Note: the PDK is modified. The flow below ran on ASAP7 with modified .lib files, in which the cells' delays, pin capacitances and power were randomly rescaled. The results are therefore not those of the original ASAP7. The other PDK files (.lef, .gds, wire RC) are unchanged.

`config.mk`:
```
export PLATFORM = asap7
export DESIGN_NAME = truth_table_sweeper
export DESIGN_NICKNAME = d
export VERILOG_FILES = /design/src/rtl/truth_table_sweeper.sv
export SDC_FILE = /design/constraint.sdc
export NUM_CORES = 1
export LEC_CHECK = 0
export BUFFER_PORTS_ARGS = -buffer_cell BUFx2_ASAP7_75t_R
export CORE_MARGIN = 2
export CORE_UTILIZATION = 58
export CORNER = WC
export DETAILED_ROUTE_END_ITERATION = 7
export GPL_ROUTABILITY_DRIVEN = 0
export PLACE_DENSITY = 0.91
export SYNTH_ARGS = -nofsm -noshare
export SYNTH_HDL_FRONTEND = slang
export SYNTH_SLANG_ARGS = --single-unit
export TNS_END_PERCENT = 20
export WC_NLDM_LIB_FILES = /design/modified/asap7sc7p5t_AO_RVT_SS_nldm_211120.lib /design/modified/asap7sc7p5t_INVBUF_RVT_SS_nldm_220122.lib /design/modified/asap7sc7p5t_OA_RVT_SS_nldm_211120.lib /design/modified/asap7sc7p5t_SIMPLE_RVT_SS_nldm_211120.lib /design/modified/asap7sc7p5t_SEQ_RVT_SS_nldm_220123.lib
```
`constraint.sdc`:
```
# times in ps, capacitances in fF
create_clock -name clk -period 310 [get_ports clk]
set_input_delay 15.5 -clock clk [delete_from_list [all_inputs] [get_ports clk]]
set_output_delay 15.5 -clock clk [all_outputs]
set_load 5 [all_outputs]
```
`src/rtl/truth_table_sweeper.sv`:
```
// Sequences a 4-input function block through all 16 input vectors, captures its
// truth table and scores it against an expected mask.
module truth_table_sweeper #(
    parameter int unsigned SETTLE_CYCLES = 2,
    parameter logic [15:0] EXPECTED      = 16'hDCDC
) (
    input  logic        clk,
    input  logic        rst,
    input  logic        start,
    input  logic        abort,
    input  logic        f_in,
    output logic [3:0]  abcd_out,
    output logic        busy,
    output logic        done,
    output logic [15:0] captured,
    output logic        mismatch,
    output logic [4:0]  fail_count,
    output logic [3:0]  first_fail_idx
);

    localparam int unsigned IDX_W = 4;
    localparam int unsigned CNT_W = 4;
    localparam int unsigned FC_W  = 5;
    localparam logic [IDX_W-1:0] LAST_IDX   = IDX_W'(15);
    localparam logic [CNT_W-1:0] SETTLE_END = CNT_W'(SETTLE_CYCLES - 1);

    typedef enum logic [1:0] {IDLE, SETTLE, SAMPLE, DONE} state_t;

    state_t            state;
    logic [IDX_W-1:0]  idx;
    logic [CNT_W-1:0]  settle_cnt;
    logic              bit_fail_c;
    logic [FC_W-1:0]   fail_next_c;

    // Score of the vector being sampled this cycle; the updated count feeds mismatch.
    assign bit_fail_c  = (f_in != EXPECTED[idx]);
    assign fail_next_c = fail_count + FC_W'(bit_fail_c);

    always_ff @(posedge clk) begin
        if (rst) begin
            state          <= IDLE;
            idx            <= '0;
            settle_cnt     <= '0;
            abcd_out       <= '0;
            busy           <= 1'b0;
            done           <= 1'b0;
            captured       <= '0;
            mismatch       <= 1'b0;
            fail_count     <= '0;
            first_fail_idx <= '0;
        end else if (abort && state != IDLE) begin
            // Partial captured/fail_count are left visible until the next start.
            state    <= IDLE;
            abcd_out <= '0;
            busy     <= 1'b0;
            done     <= 1'b0;
        end else begin
            case (state)
                IDLE: begin
                    done     <= 1'b0;
                    abcd_out <= '0;
                    if (start && !abort) begin
                        idx            <= '0;
                        settle_cnt     <= '0;
                        captured       <= '0;
                        fail_count     <= '0;
                        first_fail_idx <= '0;
                        mismatch       <= 1'b0;
                        busy           <= 1'b1;
                        state          <= SETTLE;
                    end
                end
                SETTLE: begin
                    settle_cnt <= settle_cnt + CNT_W'(1);
                    if (settle_cnt == SETTLE_END) begin
                        state <= SAMPLE;
                    end
                end
                SAMPLE: begin
                    captured[idx] <= f_in;
                    fail_count    <= fail_next_c;
                    if (bit_fail_c && fail_count == '0) begin
                        first_fail_idx <= idx;
                    end
                    if (idx == LAST_IDX) begin
                        abcd_out <= '0;
                        busy     <= 1'b0;
                        done     <= 1'b1;
                        mismatch <= (fail_next_c != '0);
                        state    <= DONE;
                    end else begin
                        idx        <= idx + IDX_W'(1);
                        abcd_out   <= idx + IDX_W'(1);
                        settle_cnt <= '0;
                        state      <= SETTLE;
                    end
                end
                DONE: begin
                    done  <= 1'b0;
                    state <= IDLE;
                end
                default: state <= IDLE;
            endcase
        end
    end

endmodule
```
`asap7_excerpts/config.mk`:
```
# From asap7/config.mk (excerpt)
# The design's config.mk overrides what is set with ?=.
export DONT_USE_CELLS          = *x1p*_ASAP7* *xp*_ASAP7*
export DONT_USE_CELLS          += SDF* ICG*
export IO_PLACER_H             ?= M4
export IO_PLACER_V             ?= M5
export MIN_ROUTING_LAYER       ?= M2
export MIN_CLK_ROUTING_LAYER   ?= M4
export MAX_ROUTING_LAYER       ?= M7
```
`asap7_excerpts/tech.lef`:
```
# From asap7/lef/asap7_tech_1x_201209.lef (excerpt)
LAYER M2
  TYPE ROUTING ;
  DIRECTION HORIZONTAL ;
  WIDTH 0.018 ;
  PITCH 0.045 0.036 ;
END M2
LAYER M3
  TYPE ROUTING ;
  DIRECTION VERTICAL ;
  PITCH 0.036 ;
  WIDTH 0.018 ;
END M3
LAYER M4
  TYPE ROUTING ;
  DIRECTION HORIZONTAL ;
  PITCH 0.048 ;
  WIDTH 0.024 ;
END M4
LAYER M5
  TYPE ROUTING ;
  DIRECTION VERTICAL ;
  PITCH 0.048 ;
  WIDTH 0.024 ;
END M5
LAYER M6
  TYPE ROUTING ;
  DIRECTION HORIZONTAL ;
  PITCH 0.064 ;
  WIDTH 0.032 ;
END M6
LAYER M7
  TYPE ROUTING ;
  DIRECTION VERTICAL ;
  PITCH 0.064 ;
  WIDTH 0.032 ;
  TYPE ROUTING ;
  DIRECTION VERTICAL ;
END M7
# From asap7/lef/asap7sc7p5t_28_R_1x_220121a.lef (excerpt)
SITE asap7sc7p5t
  CLASS CORE ;
  SIZE 0.054 BY 0.270 ;
END asap7sc7p5t
```
`asap7_excerpts/setRC.tcl`:
```
# From asap7/setRC.tcl (excerpt)
# Resistance in kohm and capacitance in fF, per um of wire. Final timing uses extracted values instead.
set_layer_rc -layer M2 -resistance 4.62311E-02 -capacitance 1.84542E-01
set_layer_rc -layer M3 -resistance 3.63251E-02 -capacitance 1.53955E-01
set_layer_rc -layer M4 -resistance 2.03083E-02 -capacitance 1.89434E-01
set_layer_rc -layer M5 -resistance 1.93005E-02 -capacitance 1.71593E-01
set_layer_rc -layer M6 -resistance 1.18619E-02 -capacitance 1.76146E-01
set_layer_rc -layer M7 -resistance 1.25311E-02 -capacitance 1.47030E-01
set_wire_rc -signal -resistance 3.23151E-02 -capacitance 1.73323E-01
set_wire_rc -clock -resistance 5.13971E-02 -capacitance 1.44549E-01
```
`asap7_excerpts/modified/cells.lib`:
```
/* modified .lib (not the original values) */
/* An excerpt, not the whole library; the values are the modified ones that the flow read. Cells:
   for some kinds of gate, the type with the most total area after synthesis (run 1). It also covers
   part of the worst setup path after synthesis (run 1). Delay tables are given for some arcs of
   that path, cut to the rows and columns near its slews and loads. Of an arc's conditions, only
   those that set its delay on the path are kept. The other tables are samples, cut to their first
   index points. Units and nominal conditions, the same in each file, are given once. Everything
   else is left out. */
/* /design/modified/asap7sc7p5t_AO_RVT_SS_nldm_211120.lib (modified) */
library (asap7sc7p5t_AO_RVT_SS_nldm_211120) {
  delay_model : table_lookup;
  capacitive_load_unit (1,ff);
  leakage_power_unit : "1pW";
  time_unit : "1ps";
  voltage_unit : "1V";
  nom_voltage : 0.63;
  lu_table_template (delay_template_7x7_x1) {
    variable_1 : input_net_transition;
    variable_2 : total_output_net_capacitance;
  }
  power_lut_template (power_template_7x7_x1) {
    variable_1 : input_transition_time;
    variable_2 : total_output_net_capacitance;
  }
  cell (AO21x1_ASAP7_75t_R) {
    area : 0.08748;
    leakage_power () {
      value : 1898.73;
    }
    pin (Y) {
      direction : output;
      function : "(A1 * A2) + (B)";
      max_capacitance : 46.08;
      timing () {
        related_pin : "A1";
        timing_sense : positive_unate;
        timing_type : combinational;
        cell_rise (delay_template_7x7_x1) {
          index_1 ("5, 10, 20");
          index_2 ("0.72, 1.44, 2.88");
          values ( \
            "15.6995, 19.0402, 25.1951", \
            "16.5028, 19.8456, 25.9996", \
            "18.0567, 21.3776, 27.5337" \
          );
        }
      }
      internal_power () {
        related_pin : "B";
        when : "(!A1 * !A2)";
        rise_power (power_template_7x7_x1) {
          index_1 ("5, 10, 20");
          index_2 ("0.72, 1.44, 2.88");
          values ( \
            "0.134585, 0.139, 0.142374", \
            "0.130686, 0.135272, 0.138965", \
            "0.123519, 0.127576, 0.132171" \
          );
        }
      }
    }
    pin (A1) {
      direction : input;
      capacitance : 0.622552;
    }
    pin (A2) {
      direction : input;
      capacitance : 0.639185;
    }
    pin (B) {
      direction : input;
      capacitance : 0.640261;
    }
  }
}
/* /design/modified/asap7sc7p5t_INVBUF_RVT_SS_nldm_220122.lib (modified) */
library (asap7sc7p5t_INVBUF_RVT_SS_nldm_211120) {
  lu_table_template (delay_template_7x7_x1) {
    variable_1 : input_net_transition;
    variable_2 : total_output_net_capacitance;
  }
  power_lut_template (power_template_7x7_x1) {
    variable_1 : input_transition_time;
    variable_2 : total_output_net_capacitance;
  }
  cell (BUFx2_ASAP7_75t_R) {
    area : 0.0729;
    leakage_power () {
      value : 1678.45;
    }
    pin (Y) {
      direction : output;
      function : "A";
      max_capacitance : 92.16;
      timing () {
        related_pin : "A";
        timing_sense : positive_unate;
        timing_type : combinational;
        cell_rise (delay_template_7x7_x1) {
          index_1 ("5, 10, 20");
          index_2 ("1.44, 2.88");
          values ( \
            "19.0375, 23.1697", \
            "20.5173, 24.668", \
            "23.3197, 27.4329" \
          );
        }
      }
    }
    pin (A) {
      direction : input;
      capacitance : 0.552085;
    }
  }
  cell (INVx1_ASAP7_75t_R) {
    area : 0.04374;
    leakage_power () {
      value : 742.516;
    }
    pin (Y) {
      direction : output;
      function : "!A";
      max_capacitance : 46.08;
      timing () {
        related_pin : "A";
        timing_sense : negative_unate;
        timing_type : combinational;
        cell_rise (delay_template_7x7_x1) {
          index_1 ("5, 10, 20");
          index_2 ("0.72, 1.44, 2.88");
          values ( \
            "7.15394, 10.5288, 17.1927", \
            "8.42796, 11.8261, 18.4976", \
            "10.9512, 14.4207, 21.1072" \
          );
        }
      }
      internal_power () {
        related_pin : "A";
        rise_power (power_template_7x7_x1) {
          index_1 ("5, 10, 20");
          index_2 ("0.72, 1.44, 2.88");
          values ( \
            "0.106425, 0.108068, 0.109236", \
            "0.103383, 0.105725, 0.107101", \
            "0.0998968, 0.101516, 0.103241" \
          );
        }
      }
    }
    pin (A) {
      direction : input;
      capacitance : 0.648218;
    }
  }
}
/* /design/modified/asap7sc7p5t_OA_RVT_SS_nldm_211120.lib (modified) */
library (asap7sc7p5t_OA_RVT_SS_nldm_211120) {
  lu_table_template (delay_template_7x7_x1) {
    variable_1 : input_net_transition;
    variable_2 : total_output_net_capacitance;
  }
  cell (OA21x2_ASAP7_75t_R) {
    area : 0.10206;
    leakage_power () {
      value : 3419.08;
    }
    pin (Y) {
      direction : output;
      function : "(A1 * B) + (A2 * B)";
      max_capacitance : 92.16;
      timing () {
        related_pin : "A1";
        timing_sense : positive_unate;
        timing_type : combinational;
        cell_rise (delay_template_7x7_x1) {
          index_1 ("5, 10");
          index_2 ("1.44, 2.88");
          values ( \
            "15.7026, 18.7197", \
            "16.4988, 19.5201" \
          );
        }
      }
    }
    pin (A1) {
      direction : input;
      capacitance : 0.400144;
    }
    pin (A2) {
      direction : input;
      capacitance : 0.423481;
    }
    pin (B) {
      direction : input;
      capacitance : 0.414654;
    }
  }
}
/* /design/modified/asap7sc7p5t_SIMPLE_RVT_SS_nldm_211120.lib (modified) */
library (asap7sc7p5t_SIMPLE_RVT_SS_nldm_211120) {
  lu_table_template (delay_template_7x7_x1) {
    variable_1 : input_net_transition;
    variable_2 : total_output_net_capacitance;
  }
  cell (AND2x2_ASAP7_75t_R) {
    area : 0.08748;
    leakage_power () {
      value : 2642.4;
    }
    pin (Y) {
      direction : output;
      function : "(A * B)";
      max_capacitance : 92.16;
    }
    pin (A) {
      direction : input;
      capacitance : 0.357997;
    }
    pin (B) {
      direction : input;
      capacitance : 0.39231;
    }
  }
  cell (AND3x1_ASAP7_75t_R) {
    area : 0.08748;
    pin (Y) {
      direction : output;
      function : "(A * B * C)";
      max_capacitance : 46.08;
      timing () {
        related_pin : "C";
        timing_sense : positive_unate;
        timing_type : combinational;
        cell_rise (delay_template_7x7_x1) {
          index_1 ("20, 40");
          index_2 ("0.72, 1.44");
          values ( \
            "22.1005, 25.5638", \
            "24.3279, 27.8048" \
          );
        }
      }
    }
    pin (A) {
      direction : input;
      capacitance : 0.438934;
    }
    pin (B) {
      direction : input;
      capacitance : 0.408906;
    }
    pin (C) {
      direction : input;
      capacitance : 0.408274;
    }
  }
  cell (NAND2x1_ASAP7_75t_R) {
    area : 0.08748;
    leakage_power () {
      value : 673.134;
    }
    pin (Y) {
      direction : output;
      function : "(!A) + (!B)";
      max_capacitance : 46.08;
      timing () {
        related_pin : "B";
        timing_sense : negative_unate;
        timing_type : combinational;
        cell_rise (delay_template_7x7_x1) {
          index_1 ("20, 40, 80");
          index_2 ("0.72, 1.44, 2.88");
          values ( \
            "14.3894, 18.3022, 26.1309", \
            "18.9465, 24.0979, 32.1624", \
            "25.2339, 32.236, 43.1529" \
          );
        }
      }
    }
    pin (A) {
      direction : input;
      capacitance : 0.749168;
    }
    pin (B) {
      direction : input;
      capacitance : 0.7488;
    }
  }
  cell (NOR2x1_ASAP7_75t_R) {
    area : 0.08748;
    leakage_power () {
      value : 1961.17;
    }
    pin (Y) {
      direction : output;
      function : "(!A * !B)";
      max_capacitance : 46.08;
      timing () {
        related_pin : "A";
        timing_sense : negative_unate;
        timing_type : combinational;
        cell_rise (delay_template_7x7_x1) {
          index_1 ("5, 10, 20");
          index_2 ("0.72, 1.44, 2.88");
          values ( \
            "7.66959, 10.2271, 15.2864", \
            "8.56724, 11.1438, 16.2238", \
            "10.1212, 12.717, 17.828" \
          );
        }
      }
    }
    pin (A) {
      direction : input;
      capacitance : 0.770968;
    }
    pin (B) {
      direction : input;
      capacitance : 0.783636;
    }
  }
  cell (OR3x1_ASAP7_75t_R) {
    area : 0.08748;
    leakage_power () {
      value : 1345.95;
    }
    pin (Y) {
      direction : output;
      function : "(A) + (B) + (C)";
      max_capacitance : 46.08;
    }
    pin (A) {
      direction : input;
      capacitance : 0.549179;
    }
    pin (B) {
      direction : input;
      capacitance : 0.510903;
    }
    pin (C) {
      direction : input;
      capacitance : 0.511424;
    }
  }
  cell (OR4x1_ASAP7_75t_R) {
    area : 0.10206;
    pin (Y) {
      direction : output;
      function : "(A) + (B) + (C) + (D)";
      max_capacitance : 46.08;
      timing () {
        related_pin : "D";
        timing_sense : positive_unate;
        timing_type : combinational;
        cell_fall (delay_template_7x7_x1) {
          index_1 ("10, 20, 40");
          index_2 ("0.72, 1.44, 2.88, 5.76");
          values ( \
            "44.5908, 49.4492, 57.2249, 70.102", \
            "45.9729, 50.8376, 58.6109, 71.4853", \
            "48.4267, 53.2972, 61.0643, 73.9383" \
          );
        }
      }
    }
    pin (A) {
      direction : input;
      capacitance : 0.553988;
    }
    pin (B) {
      direction : input;
      capacitance : 0.50988;
    }
    pin (C) {
      direction : input;
      capacitance : 0.505853;
    }
    pin (D) {
      direction : input;
      capacitance : 0.524946;
    }
  }
  cell (XOR2x1_ASAP7_75t_R) {
    area : 0.17496;
    leakage_power () {
      value : 2257.19;
    }
    pin (Y) {
      direction : output;
      function : "(A * !B) + (!A * B)";
      max_capacitance : 46.08;
      timing () {
        related_pin : "A";
        timing_sense : positive_unate;
        timing_type : combinational;
        when : "!B";
        cell_fall (delay_template_7x7_x1) {
          index_1 ("40, 80");
          index_2 ("1.44, 2.88");
          values ( \
            "28.2728, 31.3761", \
            "33.2063, 36.4465" \
          );
        }
      }
    }
    pin (A) {
      direction : input;
      capacitance : 1.22459;
    }
    pin (B) {
      direction : input;
      capacitance : 1.23128;
    }
  }
}
/* /design/modified/asap7sc7p5t_SEQ_RVT_SS_nldm_220123.lib (modified) */
library (asap7sc7p5t_SEQ_RVT_SS_nldm_220123) {
  lu_table_template (delay_template_7x7) {
    variable_1 : input_net_transition;
    variable_2 : total_output_net_capacitance;
  }
  power_lut_template (passive_power_template_7x1) {
    variable_1 : input_transition_time;
  }
  cell (DFFHQNx1_ASAP7_75t_R) {
    area : 0.2916;
    leakage_power () {
      value : 3463.06;
    }
    pin (QN) {
      direction : output;
      function : "IQN";
      max_capacitance : 46.08;
      timing () {
        related_pin : "CLK";
        timing_sense : non_unate;
        timing_type : rising_edge;
        cell_fall (delay_template_7x7) {
          index_1 ("5, 10");
          index_2 ("1.44, 2.88");
          values ( \
            "73.3889, 85.8129", \
            "75.1071, 87.5435" \
          );
        }
      }
    }
    pin (CLK) {
      direction : input;
      capacitance : 0.464504;
      internal_power () {
        when : "(!D * !QN)";
        fall_power (passive_power_template_7x1) {
          index_1 ("5, 10");
          values ( \
            "0.740135, 0.736686" \
          );
        }
      }
    }
    pin (D) {
      direction : input;
      capacitance : 0.545715;
    }
    ff (IQN,IQNN) {
      clocked_on : "CLK";
      next_state : "!D";
    }
  }
}
```
Results with the modified .lib:
# The excerpt's cells in the synthesized netlist (run 1)
[synth_cells_by_type]
columns = ["cell_type", "n", "total_area_um2"]
rows = [
  ["DFFHQNx1", 43, 12.539],
  ["AO21x1", 42, 3.674],
  ["INVx1", 47, 2.056],
  ["AND2x2", 19, 1.662],
  ["BUFx2", 20, 1.458],
  ["NAND2x1", 15, 1.312],
  ["OR3x1", 14, 1.225],
  ["OA21x2", 10, 1.021],
  ["AND3x1", 9, 0.787],
  ["NOR2x1", 8, 0.700],
  ["OR4x1", 6, 0.612],
  ["XOR2x1", 1, 0.175],
  ["other types (20)", 61, 7.596],
  ["total", 295, 34.817],
]

# Worst setup path after synthesis (run 1), arc by arc
# OpenSTA, ideal clock, no wires.
[synth_path_start]
kind = "register to register"
launch_clock_arrival_ps = 0.0
[synth_arcs]
columns = ["cell_type", "arc", "edges", "input_slew_ps", "fanout", "load_cap_fF", "cell_delay_ps", "out_arrival_ps"]
rows = [
  ["DFFHQNx1", "CLK to QN", "rise to fall", 0.0, 2, 2.00, 76.5, 76.5],
  ["XOR2x1", "A to Y", "fall to fall", 43.5, 4, 2.57, 31.2, 107.6],
  ["OR4x1", "D to Y", "fall to fall", 21.9, 2, 1.27, 50.0, 157.6],
  ["OR4x1", "D to Y", "fall to fall", 21.8, 4, 2.71, 57.9, 215.5],
  ["NAND2x1", "B to Y", "fall to rise", 33.0, 1, 0.41, 15.3, 230.8],
  ["AND3x1", "C to Y", "rise to rise", 24.6, 1, 0.55, 21.8, 252.6],
  ["BUFx2", "A to Y", "rise to rise", 11.0, 1, 0.55, 18.2, 270.8],
]
[synth_path_end]
arrival_time_ps = 270.8
required_time_ps = 284.4
slack_ps = 13.6

Results with the modified .lib:
==> impl_metrics.env, run 1 <==
export IMPL_clock_latency_ps=64
export IMPL_drt_iter0_markers=57
export IMPL_fmax_mhz=3420
export IMPL_root_buffer="BUFx2"
export IMPL_path_max_fanout=18
export IMPL_ir_drop_uv=2930
export IMPL_ys_ff_latch=43
export IMPL_critical_path_class="reg -> reg"
export IMPL_final_cell_mix="BUFx2, INVx1, DFFHQNx1"
export IMPL_path_buf_inv=1
export IMPL_cp_top_family="flip-flops"
export IMPL_setup_violations=0
export IMPL_grt_pass1_vias=2441
export IMPL_ys_seq_area_share_pct=36.0
export IMPL_first_pass_iters=2
export IMPL_ioPinCount=37
export IMPL_fin_worst_skew_ps=8.59
export IMPL_syn_area_um2=34.8
export IMPL_dp_hpwl_um=525
export IMPL_maxSlewViolCount=0
export IMPL_drv_cap=0
export IMPL_avgSynthCellArea_um2=0.118
export IMPL_antenna_left=0
export IMPL_clk_pin_slew_ps=50
export IMPL_status="finished clean"
export IMPL_pwr_density_cell_nw_per_um2=9220
export IMPL_grt_pass1_wl_um=1110
export IMPL_required_ps=356
export IMPL_antennaDiodeCount=0
export IMPL_critPathSlowestCell="DFFHQNx1"
export IMPL_drive_gt1_share_pct=32.5
export IMPL_start_kind="flip-flop"
export IMPL_die_h_um=11.7
export IMPL_die_area_um2=138
export IMPL_syn_to_final_growth_pct=12.1
export IMPL_fin_crit_ps=293
export IMPL_track_usage_pct=6.04
export IMPL_finalHoldViolations=0
export IMPL_core_um2=58.0
export IMPL_critical_path_max_stage_delay_ps=100
export IMPL_placed_cell_area_um2=37.9
export IMPL_grt_max_degree=20
export IMPL_rows=28
export IMPL_die_w_um=11.7
export IMPL_synthCells=295
export IMPL_synth_cell_type_count=32
export IMPL_hold_path_class="in -> reg"
export IMPL_clockBufferDepth=2
export IMPL_arrival_ps=339
export IMPL_worstPathCellList="BUFx2 > OR3x1 > AOI21x1 > AO21x1 > AND2x2"
export IMPL_vias=2626
export IMPL_worstMarginPinSlew_ps=113
export IMPL_tns_ps=0
export IMPL_layout_commonest_cell="BUFx2"
export IMPL_nFillCells=318
export IMPL_final_util_pct=67.3
export IMPL_wl_um=667
export IMPL_htree_levels=2
export IMPL_power_leakage_uw=0.581
export IMPL_start_util_pct=60.1
export IMPL_cts_inserted_buffers=5
export IMPL_design_area_um2=39.0
export IMPL_cp_end_kind="flip-flop"
export IMPL_grt_overflow=0
export IMPL_yosysWarnings=1
export IMPL_fin_nets=337
export IMPL_clock_sinks=43
export IMPL_slew_headroom_pct=64.7
export IMPL_syn_num_nets=300
export IMPL_rsz0062_at_grt="false"
export IMPL_wl_per_cell_um=1.72
export IMPL_drc_errors=0
export IMPL_avgViaCountPerCell=6.77
export IMPL_post_route_period_util_pct=94.4
export IMPL_cts_tree="done"
export IMPL_port_buffer_count=36
-- cells in the mapped netlist (all sizes together) --
cell    count  area share [%]
AO211       1            0.67
AND4        6             1.8
AND2       19             4.8
DFFHQN     43              36
OAI21       2            0.67
BUF        24             5.6
OAI22       1            0.42
XNOR2       1            0.46
AO33        1            0.42
AND5        1            0.34
OA21       10             2.9
AND3        9             2.3
XOR2        1            0.50
INV        47             5.9
NOR3        1            0.46
AO22        4             1.5
AO21       42              11
NOR2        8             2.0
OR2         5             1.3
AOI211      5             2.5
OA211       7             2.3
OR3        14             3.5
AOI21      20             6.7
AO221       1            0.42
OR4         6             1.8
AO32        1            0.34
NAND2      15             3.8
-- through the flow --
stage | worst slack [ps] | hold slack (ps) | cells | total power, µW
2_1_floorplan | 13.6 | 28.8 | 295 | 298
3_3_place_gp | 26.7 | 45.6 | 373 | 307
3_5_place_dp | 22.3 | 47.4 | 373 | 308
4_1_cts | 20.6 | 1.24 | 388 | 360
5_1_grt | 9.54 | 0.163 | 388 | 367
6_report | 17.4 | 1.10 | 388 | 360
-- report_power, final --
group	total, µW	internal (µW)	switching (µW)
clock network	58.7	17.4	41.3
registers	224	220	3.41
logic	77.2	35.3	41.5
total	360	273	86.2
-- area by class of cell --
| cell class | count | area [µm²] | share of cell area, % |
|---|---|---|---|
| Tap cell | 56 | 1.63 | 4.18 |
| Clock inverter | 1 | 0.0729 | 0.187 |
| Inverter | 47 | 2.06 | 5.27 |
| Multi-Input combinational cell | 181 | 18.3 | 46.8 |
| Clock buffer | 6 | 0.437 | 1.12 |
| Sequential cell | 43 | 12.5 | 32.1 |
| Timing Repair Buffer | 54 | 4.02 | 10.3 |
-- worst min-delay path, stage by stage --
cell	delay (ps)
BUFx2	18
BUFx2	26
AND4x2	16
AO21x1	16
-- layer usage --
| metal | part of all wire, % | GRT usage [%] | routed length, µm | vias to the layer above |
|---|---|---|---|---|
| M1 | - | - | - | 1055 |
| M2 | 35 | 11.7 | 235 | 1406 |
| M3 | 54 | 14.0 | 361 | 137 |
| M4 | 8.2 | 1.95 | 55 | 28 |
| M5 | 2.1 | 1.31 | 14 | 0 |
| M6 | 0 | 0 | 0 | 0 |
| M7 | 0 | 0 | 0 | - |
-- sequential cells by signal (all words and copies together), names as in the netlist, named ones only --
register / count
captured: 16
abcd_out: 4
first_fail_idx: 4
idx: 4
mismatch: 1
busy: 1
done: 1
fail_count: 5
state: 2
settle_cnt: 4
-- repair_timing --
action                    in CTS  in global routing
setup buffers                  0                  0
hold endpoints to repair      14                  0
gates resized for setup        0                  0
hold buffers                   8                  0
-- final timing paths --
kind / startpoint / to / slack [ps] / cells after the start
max: state[1]$_SDFFE_PP0P_ / idx[1]$_SDFFE_PP0P_ / 17 / 5
min: f_in / captured[15]$_SDFFE_PP0P_ / 1 / 4
min reg2reg: captured[7]$_SDFFE_PP0P_ / captured[7]$_SDFFE_PP0P_ / 78 / 2
max reg2reg: state[1]$_SDFFE_PP0P_ / idx[1]$_SDFFE_PP0P_ / 17 / 5
-- logic make-up (layout without fill, tap and decap cells) --
family | Yosys count | count (layout) | share of synthesized area, %
simple gates | 84 | 84 | 22.0
compound gates | 95 | 95 | 29.5
xor+xnor | 2 | 2 | 0.963
buf+inv | 71 | 108 | 11.5
flops | 43 | 43 | 36.0
No activity file was read; power rests on OpenSTA's default activity.
==> run 2: changes to the inputs <==
--- a/config.mk
+++ b/config.mk
@@ -6,6 +6,7 @@
 export NUM_CORES = 1
 export LEC_CHECK = 0
 export BUFFER_PORTS_ARGS = -buffer_cell BUFx2_ASAP7_75t_R
+export CORE_ASPECT_RATIO = 1.4
 export CORE_MARGIN = 2
 export CORE_UTILIZATION = 58
 export CORNER = WC
Results with the modified .lib:
==> impl_metrics.env, run 2 (synthesis results as in run 1) <==
export IMPL_drt_iter0_markers=36
export IMPL_slew_headroom_pct=63.1
export IMPL_port_buffer_count=36
export IMPL_pwr_share_clk_pct=17.2
export IMPL_place_ws_ps=21.9
export IMPL_die_h_um=13.2
export IMPL_top_register="captured"
export IMPL_cts_resized=0
export IMPL_cts_inserted_buffers=5
export IMPL_p_sw_uw=89.2
export IMPL_core_um2=57.7
export IMPL_top_regs="captured: 16 flops, fail_count: 5 flops"
export IMPL_finalHoldViolations=0
export IMPL_fin_nets=338
export IMPL_final_cell_mix="BUFx2, INVx1, DFFHQNx1"
export IMPL_p_int_uw=274
export IMPL_route_m3_wl_um=392
export IMPL_cts_setup_buffers=0
export IMPL_clock_latency_ps=67
export IMPL_grt_pass1_vias=2480
export IMPL_power_leakage_uw=0.582
export IMPL_syn_to_final_growth_pct=13.4
export IMPL_htree_levels=2
export IMPL_whs_path_depth=5
export IMPL_grt_max_degree=20
export IMPL_worstMarginPinSlew_ps=118
export IMPL_fin_crit_ps=297
export IMPL_grt_pass1_wl_um=1120
export IMPL_antenna_left=0
export IMPL_start_kind="flip-flop"
export IMPL_hold_buffers=8
export IMPL_setup_violations=0
export IMPL_top_layer="M5"
export IMPL_status="finished clean"
export IMPL_path_max_fanout=4
export IMPL_start_util_pct=60.3
export IMPL_combPwrFrac_pct=21.5
export IMPL_die_w_um=10.5
export IMPL_rsz0062_at_grt="false"
export IMPL_fin_ws_ps=13.2
export IMPL_p_sw_share_pct=24.5
export IMPL_avgViaCountPerCell=6.46
export IMPL_rows=33
export IMPL_track_usage_pct=6.07
export IMPL_critical_path_class="reg -> reg"
export IMPL_wl_per_cell_um=1.69
export IMPL_maxSlewViolCount=0
export IMPL_drv_cap=0
export IMPL_fmax_mhz=3370
export IMPL_post_route_period_util_pct=95.7
export IMPL_p_seq_share_pct=61.3
export IMPL_ioPinCount=37
export IMPL_layout_commonest_cell="BUFx2"
export IMPL_ir_drop_uv=2430
export IMPL_grt_overflow=0
export IMPL_largest_reg_flops=16
export IMPL_antennaDiodeCount=0
export IMPL_clockBufferDepth=2
export IMPL_clock_sinks=43
export IMPL_hold_path_class="in -> reg"
export IMPL_die_area_um2=139
export IMPL_drive_gt1_share_pct=32.9
export IMPL_clk_pin_slew_ps=50
export IMPL_pwr_density_cell_nw_per_um2=9220
export IMPL_drc_errors=0
export IMPL_wl_m2_um=220
export IMPL_wl_m4_um=49
export IMPL_arrival_ps=343
export IMPL_vias=2584
export IMPL_required_ps=356
export IMPL_rr_worst_depth=5
export IMPL_root_buffer="BUFx2"
export IMPL_fin_worst_skew_ps=8.38
export IMPL_cts_tree="done"
export IMPL_tns_ps=0
export IMPL_dp_hpwl_um=535
export IMPL_first_pass_iters=4
export IMPL_wl_um=677
export IMPL_cp_end_kind="flip-flop"
-- run 2: changes by cell type in the layout (fill, tap and decap cells not counted), sizes merged --
cell and change:
BUF +1, INV +1
-- run 2: critical path, cell delays in order, from the launching register on --
cell	delay [ps]
DFFHQNx1	96
XOR2x1	32
OR4x1	51
OR4x1	60
NAND2x1	17
AND3x1	22
-- run 2: cell type report --
cell class | instances | area, µm²
clock buffer | 6 | 0.437
inverter | 47 | 2.06
clock inverter | 2 | 0.146
timing repair buffer | 55 | 4.10
sequential | 43 | 12.5
fill | 321 | 18.3
tap | 66 | 1.92
multi-input combinational | 181 | 18.3
-- run 2: final timing paths --
kind	start	endpoint	slack, ps
worst max register to register	flip-flop	fail_count[3]$_SDFFE_PP0P_	13
worst min register to register	abcd_out[3]$_SDFFE_PP0P_	abcd_out[3]$_SDFFE_PP0P_	79
worst min-delay path	start	settle_cnt[1]$_SDFFE_PP0P_	3
worst max-delay path	flip-flop	fail_count[3]$_SDFFE_PP0P_	13
-- run 2: power groups by stage --
stage               clock [µW]  combinational, µW  sequential (µW)
floorplan                    0               66.6              232
global placement             0               75.4              232
detailed placement           0               76.0              233
CTS                       63.4               77.9              223
global route              68.2               81.7              223
finish                    62.8               78.3              223
-- run 2: routing by layer --
metal / vias up / global-route usage, %
M1: 1058 / -
M2: 1371 / 11.1
M3: 128 / 14.3
M4: 27 / 1.96
M5: 0 / 1.47
M6: 0 / 0
M7: - / 0
-- run 2: stage by stage --
| step | power (µW) | util (%) | cell area, µm² | hold WS (ps) | instances |
|---|---|---|---|---|---|
| 6_report | 364 | 68.4 | 39.5 | 3.19 | 400 |
| 5_1_grt | 373 | 68.4 | 39.5 | 1.39 | 400 |
| 4_1_cts | 364 | 68.4 | 39.5 | 1.74 | 400 |
| 3_5_place_dp | 309 | 66.3 | 38.3 | 46.4 | 384 |
| 3_3_place_gp | 308 | 66.3 | 38.3 | 46.2 | 384 |
| 2_1_floorplan | 298 | - | 34.8 | 28.8 | 295 |
